===== src/rtl/priority_enc_4_2.sv =====
// Combinational 4-to-2 priority encoder: highest set line wins, err flags multi-hot input.
// Everything is forced to zero when en is low.
module priority_enc_4_2 (
    input  logic       en,
    input  logic [3:0] d,
    output logic [1:0] y_c,
    output logic       v_c,
    output logic       err_c
);

    always_comb begin
        y_c   = 2'd0;
        v_c   = 1'b0;
        err_c = 1'b0;
        if (en) begin
            v_c = |d;
            if (d[3])      y_c = 2'd3;
            else if (d[2]) y_c = 2'd2;
            else if (d[1]) y_c = 2'd1;
            else           y_c = 2'd0;
            // Clearing the lowest set bit leaves a residue only when two or more bits are set.
            err_c = (d & (d - 4'd1)) != 4'd0;
        end
    end

endmodule


===== src/rtl/encoder_4_2_pipe.sv =====
// Valid/ready wrapped 4-to-2 priority encoder with a 2-entry result FIFO
// and a saturating count of accepted multi-hot words.
module encoder_4_2_pipe #(
    parameter int unsigned CNT_W = 8
) (
    input  logic             clk,
    input  logic             rst_n,
    input  logic             in_valid,
    output logic             in_ready,
    input  logic [3:0]       d,
    input  logic             en,
    output logic             out_valid,
    input  logic             out_ready,
    output logic [1:0]       y,
    output logic             v,
    output logic             err,
    output logic [CNT_W-1:0] err_cnt
);

    typedef enum logic [1:0] {
        ST_EMPTY = 2'd0,
        ST_ONE   = 2'd1,
        ST_FULL  = 2'd2
    } state_t;

    typedef struct packed {
        logic [1:0] y;
        logic       v;
        logic       err;
    } entry_t;

    localparam logic [CNT_W-1:0] CNT_MAX = '1;

    state_t           state_q, state_d;
    entry_t           head_q, head_d;
    entry_t           tail_q, tail_d;
    entry_t           enc_c;
    logic [CNT_W-1:0] cnt_q, cnt_d;
    logic             in_ready_q, in_ready_d;
    logic             out_valid_q, out_valid_d;
    logic             accept_c;
    logic             pop_c;

    priority_enc_4_2 u_enc (
        .en    (en),
        .d     (d),
        .y_c   (enc_c.y),
        .v_c   (enc_c.v),
        .err_c (enc_c.err)
    );

    assign accept_c = in_valid && in_ready_q;
    assign pop_c    = out_valid_q && out_ready;

    // Next-state: head register doubles as the output register and is zero when empty.
    always_comb begin
        state_d = state_q;
        head_d  = head_q;
        tail_d  = tail_q;
        cnt_d   = cnt_q;

        if (accept_c && enc_c.err && (cnt_q != CNT_MAX)) begin
            cnt_d = cnt_q + CNT_W'(1);
        end

        case (state_q)
            ST_EMPTY: begin
                if (accept_c) begin
                    state_d = ST_ONE;
                    head_d  = enc_c;
                end
            end
            ST_ONE: begin
                if (accept_c && pop_c) begin
                    head_d = enc_c;
                end else if (accept_c) begin
                    state_d = ST_FULL;
                    tail_d  = enc_c;
                end else if (pop_c) begin
                    state_d = ST_EMPTY;
                    head_d  = '0;
                end
            end
            ST_FULL: begin
                if (pop_c) begin
                    state_d = ST_ONE;
                    head_d  = tail_q;
                    tail_d  = '0;
                end
            end
            default: begin
                state_d = ST_EMPTY;
                head_d  = '0;
                tail_d  = '0;
            end
        endcase

        in_ready_d  = (state_d != ST_FULL);
        out_valid_d = (state_d != ST_EMPTY);
    end

    always_ff @(posedge clk or negedge rst_n) begin
        if (!rst_n) begin
            state_q     <= ST_EMPTY;
            head_q      <= '0;
            tail_q      <= '0;
            cnt_q       <= '0;
            in_ready_q  <= 1'b1;
            out_valid_q <= 1'b0;
        end else begin
            state_q     <= state_d;
            head_q      <= head_d;
            tail_q      <= tail_d;
            cnt_q       <= cnt_d;
            in_ready_q  <= in_ready_d;
            out_valid_q <= out_valid_d;
        end
    end

    assign in_ready  = in_ready_q;
    assign out_valid = out_valid_q;
    assign y         = head_q.y;
    assign v         = head_q.v;
    assign err       = head_q.err;
    assign err_cnt   = cnt_q;

endmodule


===== config.mk =====
export PLATFORM = asap7
export DESIGN_NAME = encoder_4_2_pipe
export DESIGN_NICKNAME = d
export VERILOG_FILES = /design/src/rtl/priority_enc_4_2.sv /design/src/rtl/encoder_4_2_pipe.sv
export SDC_FILE = /design/constraint.sdc
export NUM_CORES = 1
export LEC_CHECK = 0
export ABC_CLOCK_PERIOD_IN_PS = 220
export BUFFER_PORTS_ARGS = -buffer_cell BUFx2_ASAP7_75t_R
export CORE_ASPECT_RATIO = 0.9
export CORE_MARGIN = 1.2
export CORE_UTILIZATION = 55
export CORNER = BC
export DETAILED_ROUTE_END_ITERATION = 8
export PLACE_DENSITY = 0.8
export SLEW_MARGIN = 30
export SYNTH_ARGS = -nofsm -noshare
export SYNTH_HDL_FRONTEND = slang
export SYNTH_SLANG_ARGS = --single-unit

===== constraint.sdc =====
# times in ps, capacitances in fF
create_clock -name clk -period 220 [get_ports clk]
set_input_delay 22 -clock clk [delete_from_list [all_inputs] [get_ports clk]]
set_output_delay 22 -clock clk [all_outputs]
set_load 1 [all_outputs]

==> out/results.txt, run 1 <==
CTS sink cnt: 20
Post-Synthesis Cell Area: 16.6 sq um
Fmax: 5.19 GHz
Fin Clk Skew: 2.64 ps
Post-route setup TNS: 0 ps
CTS H-tree depth: 1
# IOs: 23
R2R cell count: 5
CP Class: reg -> reg
Placement row count: 18
Reg clk slew, reported paths: 25 ps
Final WL: 292 um
Final Hold Fails: 0
Power density over the cells: 33400 nW/um^2
Ranking of synthesized cells by area: DFFASRHQNx1, INVx1, AO32x1
First-pass GRT wire length: 489 um
Die X: 8.19 um
RR Endpoint: y[0]
Starting Density: 59.7%
Post-Place Worst Slack: 32.1 ps
Leakage: 9.78 nW
Synth-to-Final Area Change: 22.4%
Count of pins over their slew limit: 0
Slew @ Worst Pin: 66.2 ps
R2R setup slack: 27 ps
CTS tree: done
Final ANT Viol Nets: 0
Via density: 6.25
Core Area: 27.8 sq um
Worst R2R Start: state_q[0]
Final worst-path setup slack: 27.2 ps
Setup crit end: y[0]
Routed len/inst: 1.47 um
Synth area leader: DFFASRHQNx1
#FFs+latches synth: 20
DR pass1 iterations: 2
Largest net degree at the start of global routing: 21
Peak supply drop: 17400 uV
Share of cells above drive strength 1: 34.0%
Die H: 7.62 um
Crit end category: flop
Via count: 1238
Slew headroom: 79.3%
Max clock buf depth: 2
IO Port Bufs: 22
Critical Path Start Type: flop
Post-CTS Setup Repair Bufs: 0
Final Critical Period: 193 ps
Placed Instance Area: 19.9 sq um
Worst endpoint required time: 242 ps
Seq/Total Area, Yosys: 45.6%
Vias in the first global route: 1147
Worst-path fanout max: 10
Core Util, Final: 73.1%
FILL cells: 164
Global placer's final weighted congestion: 0.491
GR Overflow Total: 0
Tot Pwr: 0.679 mW
Cts repair resizes: 0
CTS Hold Buffers Added: 1
Library cells used by synthesis: 29
Final setup violation count: 0
Die ar.: 62.4 sq um
Crit path DAT: 215 ps
Yosys top cell area share: 45.6%
Diodes inserted: 0
Final #Nets: 172
DP HPWL: 236 um
Final Cell Area: 20.3 sq um
Post-synth top flop: DFFASRHQNx1
Avg Inst Size Synth: 0.140 sq um
Max-Cap Viols: 0
CTS root buffer: BUFx2
Status: finished, final reports clean
# DRC: 0
Ys async rst share: 100%
Tot GR Track Use: 6.04%
Synthesis Warnings: 1
Mapped Cells: 119
Unrepaired setup endpoints after global routing: false
Period utilization: 87.6%
CP startpoint: state_q[0]
Total CTS buffers: 3
Later-pin clock latency in the skew report: 34 ps
DRT iter0 DRCs: 19
Hold Crit Class: in -> async
-- sequential cells by signal, indices dropped and copies added, names as in the netlist --
register   flops
err            1
y              2
state_q        2
err_cnt        8
in_ready       1
out_valid      1
v              1
tail_q         4
-- Yosys cell counts, drive strengths merged (3+ instances only) --
library cell / number
OR2: 4
XNOR2: 5
AO32: 7
AO21: 6
AO22: 5
INV: 24
BUF: 3
OA21: 8
OA211: 3
DFFASRHQN: 20
NAND2: 7
OR4: 4
NOR2: 4
AND2: 4
AND4: 3
OR3: 5
-- per-layer routing --
metal	global-route usage [%]	wire length [um]	part of all wire, %	vias up
M3	11.5	138	47	87
M6	0	0	0	0
M2	13.7	108	37	664
M5	2.25	10	3.4	0
M7	0	0	0	-
M4	2.29	33	11	16
M1	-	-	-	471
-- where the power goes --
part | internal [mW] | switching [mW] | total (mW)
registers | 0.217 | 0.0562 | 0.273
logic | 0.178 | 0.149 | 0.327
clock network | 0.0389 | 0.0407 | 0.0796
-- critical path, cell delays in order (launching register included) --
cell	delay, ps
DFFASRHQNx1	62
INVx1	17
OA211x2	31
OR3x1	38
NAND2x1	14
OA21x2	17
-- layout make-up --
type	count	area, sq um	area share, %
Clock buffer	4	0.394	1.94
Inverter	24	1.06	5.23
Tap cell	36	1.05	5.16
Multi-Input combinational cell	71	7.70	37.8
Timing Repair Buffer	23	1.68	8.24
Tie cell	20	0.875	4.30
Sequential cell	20	7.58	37.3
-- worst min path at each step --
| stage | from | end | slack (ps) | cells past startpoint |
|---|---|---|---|---|
| CTS | rst_n | err_cnt[1] | 4 | 2 |
| floorplan | rst_n | in_ready | -4 | 0 |
| global route | rst_n | err_cnt[1] | 3 | 2 |
| finish | rst_n | err_cnt[1] | 4 | 2 |
| detailed placement | rst_n | err_cnt[1] | 32 | 1 |
| global placement | rst_n | err_cnt[1] | 32 | 1 |
-- through the flow --
stage	instances	hold WS (ps)
3_3_place_gp	193	31.6
3_5_place_dp	193	32.0
5_1_grt	198	3.12
6_report	198	3.67
2_1_floorplan	138	-3.79
4_1_cts	198	4.46
-- cells by family (layout without fill, tap and decap cells) --
group	Yosys count	after routing	synth area share, %
AND/OR/NAND/NOR	33	33	18.7
flip-flops	20	20	45.6
AO/OA/AOI/OAI	32	32	21.8
buffers and inverters	27	51	7.81
adder cells (fa/ha/maj)	1	1	0.789
other	1	20	0.263
XOR/XNOR	5	5	5.09
-- placed cells by master (no fill, tap or decap), types with 4 or more instances in the layout --
| cell type | n |
|---|---|
| AND2x2 | 4 |
| AO21x1 | 6 |
| OA21x2 | 8 |
| INVx1 | 23 |
| NAND2x1 | 7 |
| OR2x2 | 4 |
| DFFASRHQNx1 | 20 |
| BUFx2 | 26 |
| NOR2x1 | 4 |
| AO32x1 | 7 |
| AO22x1 | 5 |
| TIEHIx1 | 20 |
Note: power is estimated with default switching activity, not from simulation.
==> run 2, diff against run 1 <==
CORE_MARGIN = unset   (was 1.2)
==> out/results.txt, run 2 (synthesized netlist as in run 1, its figures left out) <==
Status: finished, final reports clean
Later-pin clock latency in the skew report: 34 ps (about the same)
# IOs: 23 (unchanged)
Final WL: 269 um (-7.9%)
Placement row count: 19 (+1)
Critical Path Start Type: flop
Worst-path fanout max: 10 (unchanged)
Fin Clk Skew: 2.02 ps (-0.619 ps)
CTS tree: done
Fmax: 5.25 GHz (+1.1%)
R2R setup slack: 29 ps (+2 ps)
Largest net degree at the start of global routing: 21 (unchanged)
Leakage: 9.78 nW (unchanged)
Diodes inserted: 0 (unchanged)
IO Port Bufs: 22 (unchanged)
CP Class: reg -> reg
CTS H-tree depth: 1 (unchanged)
Vias in the first global route: 1155 (+0.70%)
Final ANT Viol Nets: 0 (unchanged)
R2R cell count: 5 (unchanged)
Final setup violation count: 0 (unchanged)
Via count: 1203 (-2.8%)
First-pass GRT wire length: 470 um (-3.9%)
Reg clk slew, reported paths: 24 ps (about the same)
# DRC: 0 (unchanged)
Max-Cap Viols: 0 (unchanged)
Crit end category: flop
Commonest non-fill, non-tap cells in the layout: BUFx2, INVx1, DFFASRHQNx1, TIEHIx1, OA21x2
Die X: 7.79 um (-4.9%)
CTS root buffer: BUFx2
Core Area: 29.4 sq um (+5.6%)
Die H: 7.22 um (-5.3%)
Power density over the cells: 33200 nW/um^2 (-0.51%)
Slew @ Worst Pin: 63.4 ps (-2.88 ps)
DR pass1 iterations: 2 (unchanged)
Post-CTS Setup Repair Bufs: 0 (unchanged)
CTS sink cnt: 20 (unchanged)
Period utilization: 86.7% (-0.98 points)
GR Overflow Total: 0 (unchanged)
Crit path DAT: 213 ps (-2 ps)
Tot GR Track Use: 6.60% (+0.56 points)
Post-route setup TNS: 0 ps (unchanged)
Hold Crit Class: in -> async
Final Critical Period: 191 ps (-2.16 ps)
Global placer's final weighted congestion: 0.492 (+0.18%)
RR Endpoint: v
Total CTS buffers: 3 (unchanged)
Routed len/inst: 1.35 um (-8.8%)
Share of cells above drive strength 1: 34.0% (unchanged)
Synth-to-Final Area Change: 22.7%
Final #Nets: 172 (unchanged)
Tot Pwr: 0.678 mW (-0.23%)
Max clock buf depth: 2 (unchanged)
Worst endpoint required time: 242 ps (about the same)
Count of pins over their slew limit: 0 (unchanged)
DRT iter0 DRCs: 19 (unchanged)
Unrepaired setup endpoints after global routing: false
Max reg flops: 8 (unchanged)
Die ar.: 56.2 sq um (-9.9%)
DP HPWL: 219 um (-7.1%)
Peak supply drop: 14400 uV (-17%)
Starting Density: 56.6% (-3.1 points)
Via density: 6.02 (-3.8%)
Most common cell after layout, fill and taps aside: BUFx2
Worst R2R Start: state_q[0]
Final Hold Fails: 0 (unchanged)
Slew headroom: 80.2% (+0.90 points)
## run 2: cell counts in the layout (fill, tap and decap cells not counted)
No cell type changed its count.
## run 2: worst max path at each step
stage / slack [ps] / depth (start not counted) / endpoint / from
floorplan: 49 / 7 / err / state_q[0]
global placement: 38 / 5 / err / state_q[1]
detailed placement: 34 / 5 / v / state_q[0]
CTS: 30 / 5 / v / state_q[0]
global route: 24 / 5 / v / state_q[0]
finish: 29 / 5 / v / state_q[0]
## run 2: layout make-up
type	instances	area, sq um
inverter	24	1.06
multi-input combinational	71	7.70
sequential	20	7.58
tap	38	1.11
clock buffer	4	0.394
tie	20	0.875
fill	163	8.97
timing repair buffer	23	1.68
## run 2: worst max-delay path, cell delays in order, from the launching register on
cell	delay, ps
DFFASRHQNx1	62
INVx1	16
OA211x2	31
OR3x1	38
NAND2x1	14
OA21x2	17
## run 2: layer usage
metal	vias up	global-route usage, %	routed length (um)
M2	634	13.4	86
M7	-	0	0
M6	0	0	0
M4	21	1.97	28
M3	80	14.0	138
M1	468	-	-
M5	0	2.93	15
## run 2: timing repair
action                                  CTS  global route
endpoints found under the hold margin    19             0
resized for setup                         0             0
endpoints found under the setup margin    0             0
hold buffers                              1             0
## run 2: power breakdown
part	total (mW)	switching, mW	internal, mW
Combinational	0.325	0.147	0.178
Sequential	0.272	0.0552	0.217
Clock	0.0806	0.0417	0.0390
Total	0.678	0.244	0.434
## run 2: stage by stage
step	hold slack (ps)	util, %	instances	instance area (sq um)	worst slack (ps)
floorplan	-3.79	-	138	17.5	48.8
global placement	30.7	67.9	195	19.9	38.1
detailed placement	31.0	67.9	195	19.9	33.6
CTS	3.56	69.5	200	20.4	30.5
global route	1.74	69.5	200	20.4	24.2
finish	2.81	69.5	200	20.4	29.3
==> run 3, diff against run 2 <==
CORE_UTILIZATION = 50   (was 55)
MAX_ROUTING_LAYER = M5   (was unset)
PLACE_DENSITY = 0.74   (was 0.8)
SKIP_LAST_GASP = 1   (was unset)
==> out/results.txt, run 3 (synthesized netlist as in run 1, its figures left out) <==
Status: finished, final reports clean
Max clock buf depth: 2 (unchanged)
Total CTS buffers: 3 (unchanged)
Layout Cells excl Fill: 200 (unchanged)
Placed Instance Area: 19.9 sq um (unchanged)
Core Area: 31.0 sq um (+5.7%)
Routed len/inst: 1.41 um (+4.8%)
CP Class: reg -> reg
Die ar.: 60.3 sq um (+7.3%)
Final #Nets: 172 (unchanged)
Most common cell after layout, fill and taps aside: BUFx2
Worst endpoint required time: 242 ps (about the same)
Critical Path Start Type: flop
DP HPWL: 232 um (+6.1%)
Placement row count: 19 (unchanged)
Leakage: 9.67 nW (-1.1%)
Period utilization: 87.5% (+0.85 points)
Vias in the first global route: 1150 (-0.43%)
Crit end category: flop
CTS root buffer: BUFx2
Global placer's final weighted congestion: 0.547 (+11%)
CTS sink cnt: 20 (unchanged)
Worst-path fanout max: 10 (unchanged)
Unrepaired setup endpoints after global routing: false
GR Overflow Total: 0 (unchanged)
Via density: 6.06 (+0.67%)
Power density over the cells: 32800 nW/um^2 (-1.4%)
Max-Cap Viols: 0 (unchanged)
Largest net degree at the start of global routing: 21 (unchanged)
RR Endpoint: v
Slew headroom: 80.4% (+0.23 points)
Hold Crit Class: in -> async
Synth-to-Final Area Change: 22.1%
# IOs: 23 (unchanged)
Peak supply drop: 6720 uV (-53%)
Commonest non-fill, non-tap cells in the layout: BUFx2, INVx1, DFFASRHQNx1, TIEHIx1, OA21x2
Post-CTS Setup Repair Bufs: 0 (unchanged)
R2R cell count: 5 (unchanged)
Post-route setup TNS: 0 ps (unchanged)
Crit path DAT: 214 ps (+2 ps)
Fin Clk Skew: 2.53 ps (+0.503 ps)
DR pass1 iterations: 3 (+1)
Final Cell Area: 20.3 sq um (-0.50%)
Reg clk slew, reported paths: 26 ps (+2 ps)
Fmax: 5.19 GHz (-0.97%)
CTS tree: done
Final ANT Viol Nets: 0 (unchanged)
DRT iter0 DRCs: 25 (+6)
Final setup violation count: 0 (unchanged)
Die H: 7.47 um (+3.5%)
Share of cells above drive strength 1: 34.0% (unchanged)
Final WL: 282 um (+4.8%)
Inst Count DP: 195 (unchanged)
Count of pins over their slew limit: 0 (unchanged)
R2R setup slack: 27 ps (-2 ps)
CTS H-tree depth: 1 (unchanged)
Final Critical Period: 193 ps (+1.87 ps)
Core Util, Final: 65.4% (-4.1 points)
Starting Density: 53.6% (-3.0 points)
Tot GR Track Use: 7.99% (+1.4 points)
Max reg flops: 8 (unchanged)
Post-Place Worst Slack: 34.1 ps (+0.530 ps)
IO Port Bufs: 22 (unchanged)
Diodes inserted: 0 (unchanged)
Later-pin clock latency in the skew report: 34 ps (about the same)
Final worst-path setup slack: 27.5 ps (-1.87 ps)
# DRC: 0 (unchanged)
Die X: 8.08 um (+3.6%)
Final Hold Fails: 0 (unchanged)
First-pass GRT wire length: 483 um (+2.8%)
Via count: 1211 (+0.67%)
Worst R2R Start: state_q[0]
Slew @ Worst Pin: 62.6 ps (-0.742 ps)
-- run 3: changes by cell type in the layout (fill, tap and decap cells not counted) --
cell / change
INVx3: +1
BUFx8: -1
-- run 3: through the flow --
stage	hold slack (ps)	total power, mW
after global routing	2.27	0.690
after floorplan	-3.79	0.538
final	3.29	0.665
after global placement	31.4	0.597
after CTS	2.71	0.667
after detailed placement	31.1	0.603
-- run 3: repair_timing --
item                                   in CTS  in global routing
hold buffers                                1                  0
resized for setup                           0                  0
endpoints found under the hold margin      19                  0
-- run 3: layout make-up --
type | instances | area, sq um
Sequential cell | 20 | 7.58
Clock buffer | 3 | 0.219
Multi-Input combinational cell | 71 | 7.70
Fill cell | 156 | 10.7
Inverter | 24 | 1.06
Tie cell | 20 | 0.875
Clock inverter | 1 | 0.0729
Timing Repair Buffer | 23 | 1.68
Tap cell | 38 | 1.11
-- run 3: critical path, cell delays in order (launching register included) --
cell,delay [ps]
DFFASRHQNx1,63
INVx1,16
OA211x2,31
OR3x1,38
NAND2x1,14
OA21x2,17
-- run 3: layer usage --
layer / global-route usage (%) / wire length (um)
M2: 12.3 / 99
M3: 13.1 / 144
M4: 1.83 / 23
M5: 2.49 / 14
M6: - / 0
M7: - / 0
-- run 3: report_power, final --
group	leakage, nW	internal, mW	switching, mW
Clock	0.179	0.0212	0.0439
Sequential	2.35	0.217	0.0556
Combinational	7.15	0.178	0.149
Total	9.67	0.416	0.249
-- run 3: worst max path at each step --
| stage | startpoint | end | slack [ps] | cells after the start |
|---|---|---|---|---|
| floorplan | state_q[0] | err | 49 | 7 |
| global placement | state_q[0] | y[0] | 38 | 5 |
| detailed placement | state_q[0] | y[0] | 34 | 5 |
| CTS | state_q[0] | v | 30 | 5 |
| global route | state_q[0] | v | 23 | 5 |
| finish | state_q[0] | v | 27 | 5 |
